`config.mk`:
```
export PLATFORM = ihp-sg13g2
export DESIGN_NAME = i2c_cmd_phy
export DESIGN_NICKNAME = d
export VERILOG_FILES = /design/src/rtl/i2c_pkg.sv /design/src/rtl/i2c_phase_timer.sv /design/src/rtl/i2c_cmd_phy.sv
export SDC_FILE = /design/constraint.sdc
export NUM_CORES = 1
export LEC_CHECK = 0
export ABC_AREA = 0
export BUFFER_PORTS_ARGS = -buffer_cell sg13g2_buf_2
export CORE_MARGIN = 35
export CORE_UTILIZATION = 45
export CTS_CLUSTER_SIZE = 8
export DETAILED_ROUTE_END_ITERATION = 8
export GPL_TIMING_DRIVEN = 0
export SKIP_LAST_GASP = 1
export SLEW_MARGIN = 20
export SYNTH_ARGS = -nofsm -noshare
export SYNTH_HDL_FRONTEND = slang
export SYNTH_HIERARCHICAL = 1
export SYNTH_SLANG_ARGS = --single-unit
export TNS_END_PERCENT = 5
```
`constraint.sdc`:
```
create_clock -name clk -period 1.77 [get_ports clk]
set_clock_uncertainty 0.05 [all_clocks]
set_input_delay 0.0885 -clock clk [delete_from_list [all_inputs] [get_ports clk]]
set_output_delay 0.0885 -clock clk [all_outputs]
set_load 0.05 [all_outputs]
```
`src/rtl/i2c_pkg.sv`:
```
// Shared command codes and FSM state encodings for the I2C bit-level master.
package i2c_pkg;

  localparam logic [1:0] CMD_START = 2'b00;
  localparam logic [1:0] CMD_STOP  = 2'b01;
  localparam logic [1:0] CMD_WRITE = 2'b10;
  localparam logic [1:0] CMD_READ  = 2'b11;

  localparam logic [1:0] ST_IDLE  = 2'd0;
  localparam logic [1:0] ST_START = 2'd1;
  localparam logic [1:0] ST_STOP  = 2'd2;
  localparam logic [1:0] ST_XFER  = 2'd3;

endpackage

```
`src/rtl/i2c_phase_timer.sv`:
```
// Bit-phase divider: 2^DW clk cycles per phase, 4 phases per bit.
module i2c_phase_timer #(
  parameter int unsigned DW = 4
) (
  input  logic       clk,
  input  logic       rst,
  input  logic       clr,
  output logic       phase_tick,
  output logic [1:0] phase
);

  logic [DW-1:0] cnt;

  // phase_tick marks the last cycle of the current phase
  assign phase_tick = (cnt == '1);

  // Divider and phase index, restarted from zero on clear
  always_ff @(posedge clk) begin
    if (rst || clr) begin
      cnt   <= '0;
      phase <= '0;
    end else begin
      cnt <= cnt + DW'(1);
      if (phase_tick) phase <= phase + 2'd1;
    end
  end

endmodule

```
`src/rtl/i2c_cmd_phy.sv`:
```
// Bit-level I2C master executing one START/STOP/WRITE/READ command at a time.
module i2c_cmd_phy #(
  parameter int unsigned DW = 4
) (
  input  logic       clk,
  input  logic       rst,
  output logic       scl_oe,
  output logic       sda_oe,
  input  logic       sda_i,
  input  logic [7:0] data_in,
  input  logic       ack_in,
  input  logic [1:0] cmd,
  input  logic       stb,
  output logic [7:0] data_out,
  output logic       ack_out,
  output logic       ready
);

  import i2c_pkg::*;

  logic [1:0] state;
  logic [1:0] cmd_q;
  logic [7:0] tx_q;
  logic       ack_q;
  logic [3:0] bit_idx;
  logic [7:0] rx_sh;
  logic       ack_smp;
  logic       phase_tick;
  logic [1:0] phase;
  logic       accept;

  // Target of the upcoming phase (the one whose first cycle follows this edge)
  logic       load;
  logic       done;
  logic [1:0] t_state;
  logic [1:0] t_cmd;
  logic [7:0] t_tx;
  logic       t_ack;
  logic [1:0] t_phase;
  logic [3:0] t_bit;
  logic [2:0] t_sel;
  logic       t_bitv;
  logic       nxt_scl;
  logic       nxt_sda;

  assign ready  = (state == ST_IDLE);
  assign accept = stb && ready;

  i2c_phase_timer #(.DW(DW)) u_timer (
    .clk        (clk),
    .rst        (rst),
    .clr        (accept),
    .phase_tick (phase_tick),
    .phase      (phase)
  );

  // Pins are registered, so the next phase is resolved one edge early:
  // on acceptance (entering Q0) or on the tick ending the current phase.
  always_comb begin
    load    = 1'b0;
    done    = 1'b0;
    t_state = state;
    t_cmd   = cmd_q;
    t_tx    = tx_q;
    t_ack   = ack_q;
    t_phase = phase;
    t_bit   = bit_idx;
    if (accept) begin
      load    = 1'b1;
      t_cmd   = cmd;
      t_tx    = data_in;
      t_ack   = ack_in;
      t_phase = 2'd0;
      t_bit   = 4'd8;
      case (cmd)
        CMD_START: t_state = ST_START;
        CMD_STOP:  t_state = ST_STOP;
        default:   t_state = ST_XFER;
      endcase
    end else if (state != ST_IDLE && phase_tick) begin
      if (phase != 2'd3) begin
        load    = 1'b1;
        t_phase = phase + 2'd1;
      end else if (state == ST_XFER && bit_idx != 4'd0) begin
        load    = 1'b1;
        t_phase = 2'd0;
        t_bit   = bit_idx - 4'd1;
      end else begin
        done = 1'b1;
      end
    end
  end

  // Logical SDA value of the target bit (1 = released)
  always_comb begin
    t_sel = 3'(t_bit - 4'd1);
    if (t_bit == 4'd0) t_bitv = (t_cmd == CMD_READ) ? t_ack : 1'b1;
    else               t_bitv = (t_cmd == CMD_WRITE) ? t_tx[t_sel] : 1'b1;
  end

  // Pin levels for the first cycle of the target phase; otherwise hold
  always_comb begin
    nxt_scl = scl_oe;
    nxt_sda = sda_oe;
    if (load) begin
      case (t_state)
        ST_START: begin
          case (t_phase)
            2'd0:    nxt_sda = 1'b0;
            2'd1:    nxt_scl = 1'b0;
            2'd2:    nxt_sda = 1'b1;
            default: nxt_scl = 1'b1;
          endcase
        end
        ST_STOP: begin
          case (t_phase)
            2'd0: begin
              nxt_scl = 1'b1;
              nxt_sda = 1'b1;
            end
            2'd1:    nxt_scl = 1'b0;
            2'd2:    nxt_sda = 1'b0;
            default: ;
          endcase
        end
        ST_XFER: begin
          case (t_phase)
            2'd0: begin
              nxt_scl = 1'b1;
              nxt_sda = ~t_bitv;
            end
            2'd1, 2'd2: nxt_scl = 1'b0;
            default:    nxt_scl = 1'b1;
          endcase
        end
        default: ;
      endcase
    end
  end

  // FSM, command latches, sampling and result registers
  always_ff @(posedge clk) begin
    if (rst) begin
      state    <= ST_IDLE;
      scl_oe   <= 1'b0;
      sda_oe   <= 1'b0;
      cmd_q    <= '0;
      tx_q     <= '0;
      ack_q    <= 1'b0;
      bit_idx  <= '0;
      rx_sh    <= '0;
      ack_smp  <= 1'b0;
      data_out <= '0;
      ack_out  <= 1'b0;
    end else begin
      scl_oe <= nxt_scl;
      sda_oe <= nxt_sda;
      if (accept) begin
        state   <= t_state;
        cmd_q   <= cmd;
        tx_q    <= data_in;
        ack_q   <= ack_in;
        bit_idx <= 4'd8;
      end else if (load) begin
        bit_idx <= t_bit;
      end
      if (state == ST_XFER && phase_tick && phase == 2'd2) begin
        if (bit_idx == 4'd0) ack_smp <= sda_i;
        else                 rx_sh   <= {rx_sh[6:0], sda_i};
      end
      if (done) begin
        state <= ST_IDLE;
        if (cmd_q == CMD_WRITE) ack_out  <= ack_smp;
        if (cmd_q == CMD_READ)  data_out <= rx_sh;
      end
    end
  end

endmodule
```
==> results of run 1 <==
flip-flops by register name, indices dropped and copies added, names as in the netlist:
signal and cells:
ack_out 1, ack_q 1, ack_smp 1, bit_idx 4
cmd_q 2, data_out 8, rx_sh 8, scl_oe 1
sda_oe 1, state 2, tx_q 8, u_timer/cnt 4
u_timer/phase 2
worst max path at each step:
stage / end / cells past startpoint
after global routing: data_out[1] / 12
after CTS: sda_oe / 8
after detailed placement: u_timer/phase[1] / 12
after floorplan: u_timer/phase[1] / 10
after global placement: u_timer/phase[1] / 10
final: data_out[1] / 12
synthesized netlist by cell type (3+ instances only):
library cell and instances:
buf_2 3, nor3_1 7, nand4_1 6, nand2_1 43
a22oi_1 3, a221oi_1 3, nand2_2 4, nand3b_1 5
o21ai_1 22, nor2_1 19, nand3_1 9, or2_1 3
nand2b_1 10, mux2_1 4, dfrbpq_1 43, nor2b_1 7
buf_4 3, and2_1 10, xnor2_1 3, inv_1 7
buf_1 11, a21oi_1 39, a21o_1 3
cell type report:
type                    count  area, sq um  area share (%)
clock inverters             5         27.2           0.509
plain buffers              16          143            2.68
clock buffers               9          131            2.44
repair buffers             57          564            10.5
multi-input cells         213         2020            37.7
flip-flops and latches     43         2110            39.4
tie cells                  43          312            5.83
inverters                   8         47.2           0.882
kinds of logic after synthesis:
kind of cell | Yosys count | synth area share, %
muxes | 5 | 2.14
DFF | 43 | 48.7
AOI/OAI and AO/OA | 70 | 15.4
and+or+nand+nor | 133 | 27.2
xor gates and xnor gates | 5 | 1.68
other | 2 | 0.336
buffers and inverters | 25 | 4.53
repair_timing:
item                                    in CTS  in global routing
endpoints found under the setup margin       7                 15
setup buffers                                0                  6
hold buffers                                10                  0
gates resized for setup                      2                  5
hold endpoints to repair                    10                  0
pin swaps                                    0                  2
where the power goes:
group | switching, mW | internal, mW
logic | 0.107 | 0.0705
clock network | 0.217 | 0.195
registers | 0.0182 | 1.35
total | 0.342 | 1.62
metal layers:
metal	wire (um)	vias to the layer above
Metal4	160	4
Metal2	4280	965
Metal5	33	-
Metal1	-	1178
Metal3	4110	27
critical path: stages (launching register included):
cell	delay, ns
dfrbpq_1	0.18
buf_4	0.07
buf_1	0.13
or4_1	0.23
buf_2	0.11
nand2_2	0.06
nand4_1	0.13
buf_4	0.11
buf_2	0.12
nor2_2	0.15
buf_2	0.12
nand2_1	0.05
a21oi_1	0.06
cell usage in the layout (no fill, tap or decap), drive strengths merged, types with 5 or more instances in the layout:
master        n
buf          72
and2         10
inv          13
dfrbpq       43
nand3         9
nor3          8
nand3b        5
nand4         6
nand2        47
nand2b       10
dlygate4sd3  10
o21ai        22
tiehi        43
mux2          5
a21oi        39
nor2         20
nor2b         7
through the flow:
stage | hold slack [ns] | cells | instance area, sq um | utilization (%)
after floorplan | 0.124 | 324 | 4620 | -
after global placement | 0.210 | 350 | 4860 | 52.5
after detailed placement | 0.214 | 365 | 4970 | 53.7
after CTS | 0.0199 | 389 | 5290 | 57.2
after global routing | 0.0155 | 394 | 5350 | 57.8
final | 0.0309 | 394 | 5350 | 57.8
==> out/results.tsv, run 1 <==
stage	metric	value	unit
global_route	total congestion overflow after global routing	0	
setup_path	slack of the worst reg-to-reg path	0.06	ns
clock_tree	master cell of the clock root buffer	buf_4	
timing	transition time of the tightest slew-check pin	0.220	ns
placed_design	GP Congestion	0.490	
clock_tree	H-tree lvl count	3	
die	number of placement rows	25	
route	Routed Antenna Nets	0	
setup_path	source of the worst register-to-register timing path	bit_idx[0]	
global_route	global-route wire length before repair	13.4	mm
setup_path	type of destination of the critical path	flip-flop	
flow_run	max-cap violation count	0	
die	placeable core region	0.00925	sq mm
global_route	via count of the first global-routing pass	2165	
timing	Sum Neg Setup Slack	0	ns
worst_hold_path	class of the worst hold path	input port to flip-flop	
setup_path	Critical Path Source Type	flip-flop	
synthesis	warnings from Yosys	4	
route	average wire per cell in the routed design	21.8	um
die	starting utilization of the core area	46.7	%
global_route	Metal3 track demand over resource in global routing	7.07	%
placed_design	count of input and output buffers	26	
synthesis	mean post-synth cell area	15.3	sq um
timing	clock period minus final worst setup slack	1.71	ns
timing	slack of the critical path	0.0586	ns
global_route	pin count of the biggest net entering global routing	9	
worst_hold_path	number of instances on the worst hold path	2	
setup_path	kind of critical path	flip-flop to flip-flop	
placed_design	Post-Place Worst Slack	-0.124	ns
run_status	status	completed	
synthesis	main area contributors after synthesis	dfrbpq_1 49%, a21oi_1 8.2%, nand2_1 7.2%	
setup_path	endpoint arrival time on the critical path	1.76	ns
layout	number of antenna repair diodes	0	
die	area enclosed by the die boundary	0.0282	sq mm
clock_tree	clock tree from TritonCTS	done	
timing	number of failing hold endpoints at the final stage	0	
clock_tree	CTS Buf Count	9	
clock_tree	insertion delay to the later sink of the worst-skew pair	0.23	ns
route	number of DRC violations after detailed-routing iteration 0	69	
synthesis	area share of the largest cell type after synthesis	48.7	%
layout	P&R area growth vs syn	23.7	%
clock_tree	clk buf depth	2	
placed_design	hpwl dp	6.64	mm
setup_path	highest net fanout along the worst path	8	
layout	FILL cells	515	
global_route	most heavily used metal layer in global routing	Metal2	
timing	Slew Viols, Final	0	
clock_tree	clock sinks	43	
synthesis	Cell variety after synth	34	
power	power density of the placed cells	366	mW/mm^2
synthesis	largest area contributor in the synthesized netlist	dfrbpq_1	
setup_path	Crit Reg-Reg Endpoint	data_out[1]	
timing	worst relative slew slack	91.2	%
die	number of top-level design ports	27	
die	tap cells	0	
timing	Max Clk Rate	0.584	GHz
global_route	GRT Util Overall	4.14	%
layout	share of final-layout standard cells stronger than drive strength 1	15.0	%
clock_tree	clock slew at reported path FFs	0.05	ns
global_route	Metal2 demand-to-capacity share in global routing	9.72	%
synthesis	gate count after technology mapping	283	
timing	total of endpoints with negative setup slack in the final report	0	
worst_hold_path	Min-Delay Endpoint	bit_idx[0]	
route	final WL	8.58	mm
die	Die X-Extent	168	um
die	Vert. Die Dim	168	um
timing	Period Utilization, post-route	96.7	%
synthesis	commonest register cell after synthesis	dfrbpq_1	
route	number of remaining DRC errors	0	
global_route	initial antenna violation count	0	
power	Peak VDD IR	0.00335	V
global_route	Metal4 Resource Use GR	0	%
synthesis	post-synthesis sequential area ratio	48.7	%
power	leakage power of the design	269	nW
timing	unrepaired setup endpoints after global routing	true	
route	number of vias in the routed layout	2174	
worst_hold_path	beginning of the worst hold path	stb	
setup_path	worst setup path start	bit_idx[0]	
synthesis	post-synthesis register bit count	43	
setup_path	required time worst endpoint	1.82	ns
layout	Net count, final	406	
timing	max-fanout violation count	0	
synthesis	Syn Std Cell Area	0.00432	sq mm
route	Pre-Repair DR Iteration Count	4	
power	total chip power	1.96	mW
setup_path	number of cells on the worst reg-to-reg path	12	
route	routed via count divided by cell count	5.52	
No activity file was read; power rests on OpenSTA's default activity.
==> run 2, diff against run 1 <==
--- a/config.mk
+++ b/config.mk
@@ -12,6 +12,7 @@
 export CTS_CLUSTER_SIZE = 8
 export DETAILED_ROUTE_END_ITERATION = 8
 export GPL_TIMING_DRIVEN = 0
+export MAX_ROUTING_LAYER = Metal4
 export SKIP_LAST_GASP = 1
 export SLEW_MARGIN = 20
 export SYNTH_ARGS = -nofsm -noshare
==> run 2 against run 1 <==
Register-to-register slack is essentially flat. Global-route usage rose by 1.6 points. Clock-buffer cell count did not move. Critical path depth did not move. Sequential share of layout area did not move. Worst setup slack got worse by 0.0081 ns. Routed wire length shrank 0.14%. Cell count unchanged. Critical path type unchanged. Largest cell class unchanged.
==> out/results.tsv, run 2 (synthesis results as in run 1) <==
stage	metric	value	unit	change
power	Peak VDD IR	0.00335	V	-0.15%
layout	number of antenna repair diodes	0		unchanged
layout	post-route standard cell area excluding fillers	0.00535	sq mm	unchanged
timing	unrepaired setup endpoints after global routing	true		
flow_run	max-cap violation count	0		unchanged
timing	Max Clk Rate	0.582	GHz	-0.47%
clock_tree	clock sinks	43		unchanged
setup_path	type of destination of the critical path	flip-flop		
global_route	GRT Util Overall	5.71	%	+1.6 points
placed_design	GP Congestion	0.603		+23%
die	Vert. Die Dim	168	um	unchanged
layout	number of cells in the finished layout apart from fillers	394		unchanged
route	number of remaining DRC errors	0		unchanged
timing	transition time of the tightest slew-check pin	0.219	ns	-0.000951 ns
timing	worst relative slew slack	91.3	%	about the same
setup_path	required time worst endpoint	1.82	ns	about the same
placed_design	dpl cell area	0.00497	sq mm	unchanged
timing	Sum Neg Setup Slack	0	ns	unchanged
timing	clock period minus final worst setup slack	1.72	ns	+0.00806 ns
global_route	pin count of the biggest net entering global routing	9		unchanged
route	Pre-Repair DR Iteration Count	4		unchanged
layout	most used cells in the layout excluding fill and tap cells	43 x nand2_1, 43 x dfrbpq_1, 43 x tiehi		
setup_path	Critical Path Source Type	flip-flop		
global_route	initial antenna violation count	0		unchanged
timing	total of endpoints with negative setup slack in the final report	0		unchanged
die	tap cells	0		unchanged
layout	Net count, final	406		unchanged
clock_tree	insertion delay to the later sink of the worst-skew pair	0.23	ns	about the same
timing	max-fanout violation count	0		unchanged
die	placeable core region	0.00925	sq mm	unchanged
run_status	status	completed		
route	final WL	8.57	mm	-0.14%
clock_tree	H-tree lvl count	3		unchanged
global_route	global-route wire length before repair	13.4	mm	unchanged
route	average wire per cell in the routed design	21.8	um	-0.14%
placed_design	count of input and output buffers	26		unchanged
die	area enclosed by the die boundary	0.0282	sq mm	unchanged
setup_path	highest net fanout along the worst path	8		unchanged
global_route	via count of the first global-routing pass	2186		+0.97%
route	number of DRC violations after detailed-routing iteration 0	71		+2.9%
layout	share of final-layout standard cells stronger than drive strength 1	15.0	%	unchanged
power	leakage power of the design	269	nW	unchanged
clock_tree	master cell of the clock root buffer	buf_4		
worst_hold_path	class of the worst hold path	input port to flip-flop		
setup_path	endpoint arrival time on the critical path	1.77	ns	about the same
layout	P&R area growth vs syn	23.7	%	unchanged
timing	number of failing hold endpoints at the final stage	0		unchanged
die	number of top-level design ports	27		unchanged
setup_path	kind of critical path	flip-flop to flip-flop		
clock_tree	clk buf depth	2		unchanged
clock_tree	clock slew at reported path FFs	0.05	ns	about the same
timing	Slew Viols, Final	0		unchanged
route	number of vias in the routed layout	2193		+0.87%
clock_tree	clock tree from TritonCTS	done		
placed_design	hpwl dp	6.64	mm	unchanged
timing	Period Utilization, post-route	97.1	%	+0.46 points
placed_design	cell count after placement	365		unchanged
route	Routed Antenna Nets	0		unchanged
power	power density of the placed cells	367	mW/mm^2	about the same
die	number of placement rows	25		unchanged
die	Die X-Extent	168	um	unchanged
die	starting utilization of the core area	46.7	%	unchanged
route	routed via count divided by cell count	5.57		+0.87%
power	total chip power	1.96	mW	about the same
global_route	total congestion overflow after global routing	0		unchanged
layout	biggest regs	data_out: 8 flops, rx_sh: 8 flops, tx_q: 8 flops		
clock_tree	CTS Buf Count	9		unchanged
run 2: final cells by class:
cell class | instances | area (sq um)
Fill cell | 515 | 3900
Sequential cell | 43 | 2110
Multi-Input combinational cell | 213 | 2020
Timing Repair Buffer | 57 | 564
Tie cell | 43 | 312
Buffer | 16 | 143
Clock buffer | 9 | 131
Inverter | 8 | 47.2
Clock inverter | 5 | 27.2
run 2: report_power, final:
group | internal [mW] | switching (mW)
clock | 0.195 | 0.218
combinational | 0.0705 | 0.108
sequential | 1.35 | 0.0182
run 2: metrics by stage:
step	util, %	setup slack, ns	hold slack [ns]
final	57.8	0.0506	0.0315
after global routing	57.8	-0.0394	0.0157
after CTS	57.2	-0.0395	0.0199
after detailed placement	53.7	-0.124	0.214
after global placement	52.5	0.0789	0.210
after floorplan	-	0.321	0.124
run 2: worst paths after layout:
kind,startpoint,end,slack (ns),cells past startpoint
worst max-delay path,bit_idx[0],data_out[1],0.05,12
worst min-delay path,stb,bit_idx[0],0.03,2
worst max register to register,bit_idx[0],data_out[1],0.05,12
worst min register to register,rx_sh[7],data_out[7],0.25,2
run 2: timing repair:
| item | 4_1_cts | 5_1_grt |
|---|---|---|
| gates resized for setup | 2 | 5 |
| pin swaps | 0 | 2 |
| setup buffers | 0 | 6 |
| endpoints found under the hold margin | 10 | 0 |
| endpoints found under the setup margin | 7 | 15 |
| hold buffers | 10 | 0 |
run 2: critical path, stage by stage, from the launching register on:
cell      delay (ns)
dfrbpq_1        0.18
buf_4           0.07
buf_1           0.14
or4_1           0.23
buf_2           0.11
nand2_2         0.06
nand4_1         0.13
buf_4           0.11
buf_2           0.12
nor2_2          0.15
buf_2           0.12
nand2_1         0.05
a21oi_1         0.06
run 2: per-layer routing:
layer	part of all wire [%]	routed length (um)	vias to the layer above	track usage [%]
Metal5	0	0	-	-
Metal4	2.3	201	0	0
Metal3	48	4150	39	7.06
Metal2	49	4220	975	9.72
Metal1	-	-	1179	-
